### src/rtl/npu_bus_master_if.sv
// Pipelined single-outstanding bus between the NPU burst master and its responder.
// Member names match the original flat port names so callers map one-to-one.
interface npu_bus_master_if #(
  parameter int unsigned DWidth = 32
);
  logic              sel_o;
  logic              trans_o;
  logic              write_o;
  logic [DWidth-1:0] addr_o;
  logic [DWidth-1:0] wdata_o;
  logic              ready_i;
  logic              resp_i;
  logic [DWidth-1:0] rdata_i;

  modport master (
    output sel_o, trans_o, write_o, addr_o, wdata_o,
    input  ready_i, resp_i, rdata_i
  );

  modport slave (
    input  sel_o, trans_o, write_o, addr_o, wdata_o,
    output ready_i, resp_i, rdata_i
  );
endinterface

### src/rtl/npu_bus_master.sv
// Burst master: turns one read/write command of 1..16 beats into pipelined
// address/data phases with wait-state, error-abort and address-wrap handling.
module npu_bus_master #(
  parameter int unsigned DWidth = 32
) (
  input  logic              clk_i,
  input  logic              rst_ni,
  input  logic              cmd_valid_i,
  output logic              cmd_ready_o,
  input  logic              cmd_write_i,
  input  logic [DWidth-1:0] cmd_addr_i,
  input  logic [3:0]        cmd_len_i,
  input  logic              wr_valid_i,
  input  logic [DWidth-1:0] wr_data_i,
  output logic              wr_ready_o,
  output logic              rd_valid_o,
  output logic [DWidth-1:0] rd_data_o,
  output logic              done_o,
  output logic              err_o,
  output logic              busy_o,
  npu_bus_master_if.master  bus
);

  localparam logic [DWidth-1:0] Step      = DWidth'(DWidth / 8);
  localparam logic [DWidth-1:0] AlignMask = ~DWidth'(3);

  typedef enum logic [1:0] {StIdle, StAddr, StDrain, StDone} state_e;

  state_e            state_q;
  logic              write_q;
  logic              pend_q;
  logic              pend_write_q;
  logic              err_q;
  logic [DWidth-1:0] addr_q;
  logic [3:0]        len_q;
  logic [3:0]        cnt_q;

  logic in_addr;
  logic trans;
  logic accept;
  logic complete;
  logic err_now;
  logic last_beat;

  // ready_i both accepts the current address phase and completes the
  // outstanding data phase, which gives the one-deep pipeline.
  always_comb begin
    in_addr   = (state_q == StAddr);
    trans     = in_addr & (~write_q | wr_valid_i);
    accept    = trans & bus.ready_i;
    complete  = pend_q & bus.ready_i;
    err_now   = complete & bus.resp_i;
    last_beat = (cnt_q == len_q);
  end

  assign cmd_ready_o = (state_q == StIdle);
  assign busy_o      = (state_q != StIdle);
  assign wr_ready_o  = accept & write_q;

  assign bus.sel_o   = in_addr;
  assign bus.trans_o = trans;
  assign bus.write_o = in_addr & write_q;
  assign bus.addr_o  = addr_q;
  assign bus.wdata_o = wr_data_i;

  always_ff @(posedge clk_i or negedge rst_ni) begin
    if (!rst_ni) begin
      state_q      <= StIdle;
      write_q      <= 1'b0;
      pend_q       <= 1'b0;
      pend_write_q <= 1'b0;
      err_q        <= 1'b0;
      addr_q       <= '0;
      len_q        <= '0;
      cnt_q        <= '0;
      rd_valid_o   <= 1'b0;
      rd_data_o    <= '0;
      done_o       <= 1'b0;
      err_o        <= 1'b0;
    end else begin
      rd_valid_o <= 1'b0;
      done_o     <= 1'b0;
      err_o      <= 1'b0;

      // Read data is delivered only for clean beats issued before any error.
      if (complete && !pend_write_q && !bus.resp_i && !err_q) begin
        rd_valid_o <= 1'b1;
        rd_data_o  <= bus.rdata_i;
      end

      if (accept) begin
        addr_q       <= addr_q + Step;
        cnt_q        <= cnt_q + 4'd1;
        pend_q       <= 1'b1;
        pend_write_q <= write_q;
      end else if (complete) begin
        pend_q <= 1'b0;
      end

      if (err_now) begin
        err_q <= 1'b1;
      end

      unique case (state_q)
        StIdle: begin
          if (cmd_valid_i) begin
            write_q <= cmd_write_i;
            addr_q  <= cmd_addr_i & AlignMask;
            len_q   <= cmd_len_i;
            cnt_q   <= '0;
            err_q   <= 1'b0;
            state_q <= StAddr;
          end
        end
        StAddr: begin
          // A beat accepted alongside the error response still has to drain.
          if (err_now) begin
            if (accept) begin
              state_q <= StDrain;
            end else begin
              state_q <= StDone;
              done_o  <= 1'b1;
              err_o   <= 1'b1;
            end
          end else if (accept && last_beat) begin
            state_q <= StDrain;
          end
        end
        StDrain: begin
          if (complete) begin
            state_q <= StDone;
            done_o  <= 1'b1;
            err_o   <= err_q | bus.resp_i;
          end
        end
        StDone: begin
          state_q <= StIdle;
        end
        default: begin
          state_q <= StIdle;
        end
      endcase
    end
  end

endmodule

### src/flat_wrapper.sv
// flat-port wrapper written by rule: the top's interface ports become plain ports
module npu_bus_master_flat 
#(
  parameter int unsigned DWidth = 32
)
  (clk_i, rst_ni, cmd_valid_i, cmd_ready_o, cmd_write_i, cmd_addr_i, cmd_len_i, wr_valid_i, wr_data_i, wr_ready_o, rd_valid_o, rd_data_o, done_o, err_o, busy_o, bus_sel_o, bus_trans_o, bus_write_o, bus_addr_o, bus_wdata_o, bus_ready_i, bus_resp_i, bus_rdata_i);
  npu_bus_master_if #(.DWidth(DWidth)) bus_i ();
  input  logic clk_i;
  input  logic rst_ni;
  input  logic cmd_valid_i;
  output logic cmd_ready_o;
  input  logic cmd_write_i;
  input  logic [DWidth-1:0] cmd_addr_i;
  input  logic [3:0] cmd_len_i;
  input  logic wr_valid_i;
  input  logic [DWidth-1:0] wr_data_i;
  output logic wr_ready_o;
  output logic rd_valid_o;
  output logic [DWidth-1:0] rd_data_o;
  output logic done_o;
  output logic err_o;
  output logic busy_o;
  output wire logic [$bits(bus_i.sel_o)-1:0] bus_sel_o;
  output wire logic [$bits(bus_i.trans_o)-1:0] bus_trans_o;
  output wire logic [$bits(bus_i.write_o)-1:0] bus_write_o;
  output wire logic [$bits(bus_i.addr_o)-1:0] bus_addr_o;
  output wire logic [$bits(bus_i.wdata_o)-1:0] bus_wdata_o;
  input wire logic [$bits(bus_i.ready_i)-1:0] bus_ready_i;
  input wire logic [$bits(bus_i.resp_i)-1:0] bus_resp_i;
  input wire logic [$bits(bus_i.rdata_i)-1:0] bus_rdata_i;
  assign bus_sel_o = bus_i.sel_o;
  assign bus_trans_o = bus_i.trans_o;
  assign bus_write_o = bus_i.write_o;
  assign bus_addr_o = bus_i.addr_o;
  assign bus_wdata_o = bus_i.wdata_o;
  assign bus_i.ready_i = bus_ready_i;
  assign bus_i.resp_i = bus_resp_i;
  assign bus_i.rdata_i = bus_rdata_i;
  npu_bus_master #(.DWidth(DWidth)) u_core (.clk_i(clk_i), .rst_ni(rst_ni), .cmd_valid_i(cmd_valid_i), .cmd_ready_o(cmd_ready_o), .cmd_write_i(cmd_write_i), .cmd_addr_i(cmd_addr_i), .cmd_len_i(cmd_len_i), .wr_valid_i(wr_valid_i), .wr_data_i(wr_data_i), .wr_ready_o(wr_ready_o), .rd_valid_o(rd_valid_o), .rd_data_o(rd_data_o), .done_o(done_o), .err_o(err_o), .busy_o(busy_o), .bus(bus_i));
endmodule
### config.mk
export PLATFORM = asap7
export DESIGN_NAME = npu_bus_master_flat
export DESIGN_NICKNAME = d
export VERILOG_FILES = /design/src/rtl/npu_bus_master_if.sv /design/src/rtl/npu_bus_master.sv /design/src/flat_wrapper.sv
export SDC_FILE = /design/constraint.sdc
export NUM_CORES = 1
export LEC_CHECK = 0
export BUFFER_PORTS_ARGS = -buffer_cell BUFx2_ASAP7_75t_R
export CAP_MARGIN = 20
export CORE_MARGIN = 1
export CORE_UTILIZATION = 30
export CORNER = TC
export CTS_BUF_LIST = BUFx2_ASAP7_75t_R BUFx4_ASAP7_75t_R BUFx8_ASAP7_75t_R
export CTS_CLUSTER_SIZE = 12
export DETAILED_ROUTE_END_ITERATION = 6
export GPL_TIMING_DRIVEN = 0
export PLACE_DENSITY_LB_ADDON = 0.2
export SLEW_MARGIN = 15
export SYNTH_ARGS = -nofsm -noshare
export SYNTH_HDL_FRONTEND = slang
export SYNTH_SLANG_ARGS = --single-unit
### constraint.sdc
# times in ps, capacitances in fF
create_clock -name clk_i -period 450 [get_ports clk_i]
set_input_delay 90 -clock clk_i [delete_from_list [all_inputs] [get_ports clk_i]]
set_output_delay 90 -clock clk_i [all_outputs]
set_load 1 [all_outputs]
==> summary.md, run 1 <==
| Metric | Value |
|---|---|
| CP Max Fanout | 10 |
| Global Route Usage Sum | 7.57% |
| Clock Latency Late Sink | 64 ps |
| Port Buf Inserts | 175 |
| Outcome | completed |
| Core region area | 213 um2 |
| Worst setup SP type | register |
| Minimum clock period | 424 ps |
| Worst Setup End Kind | primary output |
| CTS tree | built |
| Pre-antenna DRT Iters | 3 |
| Die Outline Area | 278 um2 |
| Post-CTS setup buffer count | 0 |
| Placer congestion estimate | 0.561 |
| VDD IR max | 1.58 mV |
| Clk root buf | BUFx4 |
| Req. time, crit path | 360 ps |
| Commonest register cell after synthesis | DFFASRHQNx1 |
| Max-slew headroom | 78.5% |
| First-pass GRT wire length | 2700 um |
| Wirelength per Cell | 2.04 um |
| DR iter-0 viols | 107 |
| Reg clk slew, reported paths | 25 ps |
| #FFs+latches synth | 79 |
| Share of cells above drive strength 1 | 42.2% |
| Skew final | 5.32 ps |
| Final ANT Viol Nets | 0 |
| Routed vias | 5324 |
| # diodes | 0 |
| Cell Pwr Density | 3820 mW/mm2 |
| IO Pins | 212 |
| Worst Hold Class | input pin to async pin |
| Largest cells by area after synthesis | DFFASRHQNx1 (46%), AO21x1 (8.8%), NOR2x1 (6.2%), BUFx2 (6.0%), INVx1 (5.4%) |
| Leak | 0.0723 uW |
| Cell variety after synth | 28 |
| Routed WL | 1760 um |
| Post-synth top area share | 46.4% |
| Drt drc | 0 |
| Site Rows | 54 |
| Clk buf depth | 2 |
| Dpl cells | 846 |
| Setup TNS | 0 ps |
| Largest net degree at the start of global routing | 33 |
| Yosys warns | 1 |
| Hold Buf Count CTS | 0 |
| Post-layout instance count excluding filler cells | 861 |
| Vias per cell | 6.18 |
| Hpwl dp | 1400 um |
| Final worst-path cycle share | 94.2% |
| Final-report max-slew violation count | 0 |
| Ys async rst share | 100% |
| Vias in the first global route | 5137 |
| H-tree levels | 3 |
| Area Growth Syn to Fin | 33.2% |
| Die Y | 16.7 um |
| Final-report hold violation count | 0 |
| Post-synthesis sequential area ratio | 46.4% |
| Initial cell density of the core | 30.3% |
| WP data arrival | 334 ps |
| Post-Syn Area per Cell | 0.134 um2 |
| Worst Max-Slew Pin Slew | 68.7 ps |
| Number of CTS-inserted buffers | 9 |
| Cells after Synth | 482 |
| CTS resizes | 0 |
| Clock sink total | 79 |
| Final setup fails | 0 |
| Top post-synthesis cells by count | DFFASRHQNx1 (79), INVx1 (79), AO21x1 (65), BUFx2 (53), NOR2x1 (46) |
| Nets | 856 |
| GR Overflow Total | 0 |
| Cell area after synthesis | 64.6 um2 |
| FMAX | 2.36 GHz |
| MaxCap Viol Count | 0 |
| Post-synth top area cell | DFFASRHQNx1 |
| Die width | 16.7 um |
| RSZ-0062 raised after global routing | false |
| Critical path class | register to primary output |
per-layer routing:
metal / routed length [um] / track usage, %
M4: 211 / 3.13
M6: 0 / 0
M5: 66 / 2.31
M7: 0 / 0
M3: 786 / 14.2
M2: 691 / 17.6
critical path: stages, from the launching register on:
cell and delay [ps]:
DFFASRHQNx1 78, INVx1 29, AND4x1 37, BUFx2 37
BUFx2 44, AND2x2 28, BUFx2 18
sequential cells by signal, summed over array words and instances (netlist names):
signal and flops:
u_core.rd_data_o 32, u_core.bus.addr_o 30, u_core.cnt_q 4, u_core.len_q 4, u_core.state_q 2, u_core.done_o 1, u_core.err_o 1, u_core.err_q 1
u_core.pend_q 1, u_core.pend_write_q 1, u_core.rd_valid_o 1, u_core.write_q 1
final cells by class:
cell class	instances	area, um2
Inverter	80	3.51
Sequential cell	79	29.9
Multi-Input combinational cell	267	27.0
Timing Repair Buffer	177	13.4
Clock buffer	11	1.17
Buffer	54	3.98
Tap cell	108	3.15
Tie cell	81	3.54
Clock inverter	4	0.262
Fill cell	1168	127
final timing paths:
path,start,slack [ps],cells past startpoint,end
min in group clk_i,cmd_len_i[3],44,2,u_core.len_q[3]
max reg2reg,u_core.bus.addr_o[7],138,5,u_core.bus.addr_o[30]
min,rst_ni,23,1,u_core.rd_data_o[1]
max,u_core.state_q[0],26,6,wr_ready_o
min reg2reg,u_core.err_q,62,1,u_core.err_q
max in group asynchronous,rst_ni,331,3,u_core.len_q[0]
cells in the final DEF, fill, tap and decap left out, types with 12 or more instances in the layout:
cell type / instances
BUFx2: 228
INVx1: 79
DFFASRHQNx1: 79
TIEHIx1: 79
AO21x1: 65
NOR2x1: 46
AND2x2: 29
OR4x1: 21
XNOR2x2: 15
OR3x1: 12
OR5x1: 12
stage by stage:
step	util, %	hold WS, ps	total power (uW)	worst slack, ps	area (um2)
CTS	40.3	21.6	331	27.4	86.0
floorplan	-	60.3	187	136	68.0
global route	40.3	18.9	340	16.4	86.0
finish	40.3	23.1	328	26.1	86.0
detailed placement	39.6	63.3	213	75.2	84.6
global placement	39.3	62.9	211	75.4	83.9
report_power, final:
part	total [uW]	switching [uW]	internal (uW)
clock network	121	72.2	48.6
logic	44.4	20.4	23.9
registers	163	3.25	160
total	328	95.9	233
kinds of logic (layout without fill, tap and decap cells):
logic type	Yosys count	after routing	synth area share, %
simple gates	151	151	21.6
xor+xnor	21	21	5.24
compound gates	95	95	15.1
buf+inv	134	326	11.6
flops	79	79	46.4
other cells	2	81	0.135
(Power assumes the default switching activity.)
==> inputs of run 2 (changes only) <==
SETUP_SLACK_MARGIN = 30.0   (was not set)
clock period = 445 ps   (was 450 ps; I/O delays follow)
==> run 2 against run 1 <==
Effect of this change: count of clock-buffer cells in the layout unchanged; global-route usage hardly changed; first-iteration DRC count decreased by 2.8%; sequential cell count is the same; critical path type unchanged; critical endpoint unchanged; largest power group unchanged.
==> summary.md, run 2 (synthesis gave the netlist of run 1 again) <==
| Metric | Value |
|---|---|
| Outcome | completed |
| Global Route Usage Sum | 7.58% |
| Worst setup SP type | register |
| Drt drc | 0 |
| Worst Setup End Kind | primary output |
| Area Growth Syn to Fin | 33.4% |
| Clk pwr share | 36.6% |
| Pre-antenna DRT Iters | 4 |
| CTS tree | built |
| Die width | 16.7 um |
| Hold Buf Count CTS | 0 |
| Reg clk slew, reported paths | 25 ps |
| Most frequent cells in the layout | BUFx2 (227), INVx1 (79), DFFASRHQNx1 (79), TIEHIx1 (79), AO21x1 (65) |
| Final-report hold violation count | 0 |
| First-pass GRT wire length | 2700 um |
| Worst setup margin | 43.7 ps |
| WP data arrival | 312 ps |
| GR Overflow Total | 0 |
| Final-report max-slew violation count | 0 |
| Hpwl dp | 1400 um |
| Clock Latency Late Sink | 64 ps |
| RSZ-0062 raised after global routing | false |
| Site Rows | 54 |
| Vias in the first global route | 5146 |
| Core region area | 213 um2 |
| Critical path buffer and inverter count | 3 |
| CP Max Fanout | 10 |
| Critical path's most frequent cell | BUFx2 |
| Die Y | 16.7 um |
| Port Buf Inserts | 175 |
| Flop pwr share | 49.8% |
| Commonest non-fill, non-tap cell in the layout | BUFx2 |
| VDD IR max | 1.56 mV |
| Cell Pwr Density | 3850 mW/mm2 |
| Final worst-path cycle share | 90.2% |
| Cell Area, Placed | 84.6 um2 |
| Initial cell density of the core | 30.3% |
| Crit path largest cell delay | 69 ps |
| Largest Register | u_core.rd_data_o |
| Routed WL | 1760 um |
| Critical path cell sequence | OR2x2 -> AND4x1 -> BUFx2 -> BUFx3 -> AND2x2 -> BUFx2 |
| CP top delay family | buffers and inverters |
| Final ANT Viol Nets | 0 |
| Clock sink total | 79 |
| Nets | 857 |
| Req. time, crit path | 356 ps |
| Worst Hold Class | input pin to async pin |
| Worst Max-Slew Pin Slew | 69.2 ps |
| Net Sw Frac | 29.0% |
| Final Cell Area | 86.1 um2 |
| Routed vias | 5321 |
| Final setup fails | 0 |
| Skew final | 4.94 ps |
| Minimum clock period | 401 ps |
| Psw | 96.2 uW |
| FMAX | 2.49 GHz |
| Vias per cell | 6.17 |
| Post-place setup slack | 72.2 ps |
| Max-slew headroom | 78.4% |
| IO Pins | 212 |
| Number of CTS-inserted buffers | 9 |
| Die Outline Area | 278 um2 |
| Critical path class | register to primary output |
| Placer congestion estimate | 0.561 |
| Leak | 0.0726 uW |
| MaxCap Viol Count | 0 |
| # diodes | 0 |
| Int Pwr | 235 uW |
| Largest net degree at the start of global routing | 33 |
| Setup TNS | 0 ps |
| CP max stage cell | DFFASRHQNx1 |
| Share of cells above drive strength 1 | 42.3% |
| Max reg flops | 32 |
| Wirelength per Cell | 2.04 um |
| Clk buf depth | 2 |
| Clk root buf | BUFx4 |
| DR iter-0 viols | 104 |
| H-tree levels | 3 |
| Final Power | 331 uW |
| Logic pwr share | 13.6% |
==> run 2: changes by cell type in the layout (fill, tap and decap cells not counted) <==
cell	change
BUFx2	-1
BUFx3	+2
==> run 2: timing repair <==
action,4_1_cts,5_1_grt
endpoints found under the setup margin,1,1
resized for setup,0,1
setup buffers,1,0
==> run 2: routing by layer <==
metal,track usage [%],routed length (um)
M2,17.6,692
M3,14.2,791
M4,3.13,208
M5,2.31,66
M6,0,0
M7,0,0
==> run 2: worst reg2reg max path, stage by stage (launching register included) <==
cell and delay (ps):
DFFASRHQNx1 82, OR5x1 69, OR4x1 48, OR3x1 43, OA211x2 37, AOI211x1 15
==> run 2: final timing paths <==
check                                          start                    end  slack (ps)  cells past startpoint
worst max register to register  u_core.bus.addr_o[7]  u_core.bus.addr_o[30]         133                      5
min in group clk_i                      cmd_len_i[3]        u_core.len_q[3]          43                      2
worst min register to register          u_core.err_q           u_core.err_q          62                      1
max in group asynchronous                     rst_ni        u_core.len_q[0]         327                      3
worst min-delay path                          rst_ni    u_core.rd_data_o[1]          22                      1
worst max-delay path                  u_core.write_q             wr_ready_o          44                      6
==> run 2: power by group through the flow <==
stage | combinational, uW | sequential [uW] | clock (uW)
6_report | 45.0 | 165 | 121
5_1_grt | 47.7 | 165 | 131
4_1_cts | 45.3 | 165 | 124
3_5_place_dp | 45.1 | 170 | 0
3_3_place_gp | 43.0 | 171 | 0
2_1_floorplan | 19.3 | 170 | 0
==> run 2: cell type report <==
type                            count  area (um2)
Tie cell                           81        3.54
Tap cell                          108        3.15
Timing Repair Buffer              178        13.5
Fill cell                        1170         127
Clock buffer                       11        1.17
Multi-Input combinational cell    267        27.0
Clock inverter                      4       0.262
Inverter                           80        3.51
Sequential cell                    79        29.9
Buffer                             54        3.99
==> run 2: metrics by stage <==
stage / hold slack (ps) / utilization [%] / cells
4_1_cts: 20.6 / 40.4 / 862
5_1_grt: 17.9 / 40.4 / 862
6_report: 22.0 / 40.4 / 862
3_5_place_dp: 63.3 / 39.6 / 846
3_3_place_gp: 62.9 / 39.3 / 844
2_1_floorplan: 60.3 / - / 561
==> inputs of run 3 (changes only) <==
RECOVER_POWER = 50   (was not set)
==> run 3 against run 2 <==
Effect of this change: die area did not move; utilization fell by 0.27 points; non-clock buffer count did not move; largest cell class unchanged.
==> summary.md, run 3 (synthesis gave the netlist of run 1 again) <==
| Metric | Value |
|---|---|
| Outcome | completed |
| Largest Register | u_core.rd_data_o |
| Max-slew headroom | 52.9% |
| H-tree levels | 3 |
| Skew final | 4.94 ps |
| FF-to-FF End | u_core.bus.addr_o[16] |
| Reg2reg start | u_core.state_q[1] |
| Commonest non-fill, non-tap cell in the layout | BUFx2 |
| Worst Hold Class | input pin to async pin |
| Site Rows | 54 |
| Placer congestion estimate | 0.561 |
| Global Route Usage Sum | 7.58% |
| Reg2reg path depth | 7 |
| Reg clk slew, reported paths | 25 ps |
| GR Overflow Total | 0 |
| Clock Latency Late Sink | 64 ps |
| Initial cell density of the core | 30.3% |
| Reg2reg setup slack | 126 ps |
| MaxCap Viol Count | 0 |
| Share of cells above drive strength 1 | 42.2% |
| Worst Max-Slew Pin Slew | 151 ps |
| VDD IR max | 1.56 mV |
| Post-layout instance count excluding filler cells | 862 |
| Clk buf depth | 2 |
| Dpl cells | 846 |
| Worst setup margin | 34.7 ps |
| Clk root buf | BUFx4 |
| IO Pins | 212 |
| Port Buf Inserts | 175 |
| First-pass GRT wire length | 2700 um |
| Critical path class | register to primary output |
| Die Outline Area | 278 um2 |
| Clock sink total | 79 |
| WP data arrival | 321 ps |
| Core region area | 213 um2 |
| FMAX | 2.44 GHz |
| Most frequent cells in the layout | BUFx2 (232), INVx1 (80), DFFASRHQNx1 (79), TIEHIx1 (79), AO21x1 (65) |
| CP Max Fanout | 10 |
| Leak | 0.0714 uW |
| DR iter-0 viols | 104 |
| Final ANT Viol Nets | 0 |
| Final setup fails | 0 |
| Vias per cell | 6.19 |
| Filler cell count | 1167 |
| Vias in the first global route | 5146 |
| Routed WL | 1760 um |
| Minimum clock period | 410 ps |
| Die Y | 16.7 um |
| Req. time, crit path | 356 ps |
| CTS tree | built |
| Worst Setup SP | u_core.write_q |
| Area Growth Syn to Fin | 32.5% |
| RSZ-0062 raised after global routing | false |
| Worst Setup End Kind | primary output |
| Max reg flops | 32 |
| Cell Pwr Density | 3860 mW/mm2 |
| Pre-antenna DRT Iters | 4 |
| Die width | 16.7 um |
| Wirelength per Cell | 2.04 um |
| Post-place setup slack | 72.2 ps |
| Routed vias | 5333 |
| Final-report hold violation count | 0 |
| Hpwl dp | 1400 um |
| Fin util | 40.1% |
| Setup TNS | 0 ps |
| Worst setup endpoint | wr_ready_o |
| Final worst-path cycle share | 92.2% |
| Final-report max-slew violation count | 0 |
| Largest net degree at the start of global routing | 33 |
| Number of CTS-inserted buffers | 9 |
| Drt drc | 0 |
| Hold Buf Count CTS | 0 |
| # diodes | 0 |
| Worst setup SP type | register |
| Nets | 857 |
[run 3: area by class of cell]
cell class	instances	area, um2	share of cell area [%]
inverter	80	3.50	4.09
buffer	54	3.94	4.60
tie	81	3.54	4.14
clock buffer	11	1.17	1.36
sequential	79	29.9	35.0
multi-input combinational	267	27.0	31.6
timing repair buffer	178	13.0	15.2
clock inverter	4	0.262	0.307
tap	108	3.15	3.68
[run 3: report_power, final]
group          internal, uW  total (uW)  switching (uW)
clock network          49.1         121            72.3
registers               162         165            3.28
logic                  22.8        43.4            20.5
[run 3: worst min path at each step]
stage | startpoint | end | cells past startpoint
3_5_place_dp | u_core.err_q | u_core.err_q | 1
2_1_floorplan | u_core.err_q | u_core.err_q | 1
5_1_grt | rst_ni | u_core.rd_data_o[1] | 1
4_1_cts | rst_ni | u_core.rd_data_o[1] | 1
6_report | rst_ni | u_core.rd_data_o[1] | 1
3_3_place_gp | u_core.err_q | u_core.err_q | 1
[run 3: per-layer routing]
layer | routed length (um) | up-vias | GRT usage [%]
M1 | - | 1997 | -
M2 | 692 | 2811 | 17.6
M3 | 792 | 425 | 14.2
M4 | 208 | 100 | 3.13
M5 | 66 | 0 | 2.31
M6 | 0 | 0 | 0
M7 | 0 | - | 0
[run 3: per-stage QoR]
stage          hold WS [ps]  cell area (um2)  total power (uW)
3_5_place_dp           63.3             84.6               215
6_report               28.7             85.5               330
2_1_floorplan          60.3             68.0               189
5_1_grt                25.7             85.5               343
4_1_cts                20.6             86.1               335
3_3_place_gp           62.9             83.9               214
[run 3: what timing repair did]
action                     CTS  global route
resized for setup            0             1
setup endpoints to repair    1             1
pin swaps                    0             0
setup buffers                1             0
hold endpoints to repair     0             0
[run 3: critical path: stages (launching register included)]
cell	delay, ps
DFFASRHQNx1	69
OR2x2	29
AND4x1	33
BUFx2	37
BUFx2	43
AND2x2	27
BUFx2	18
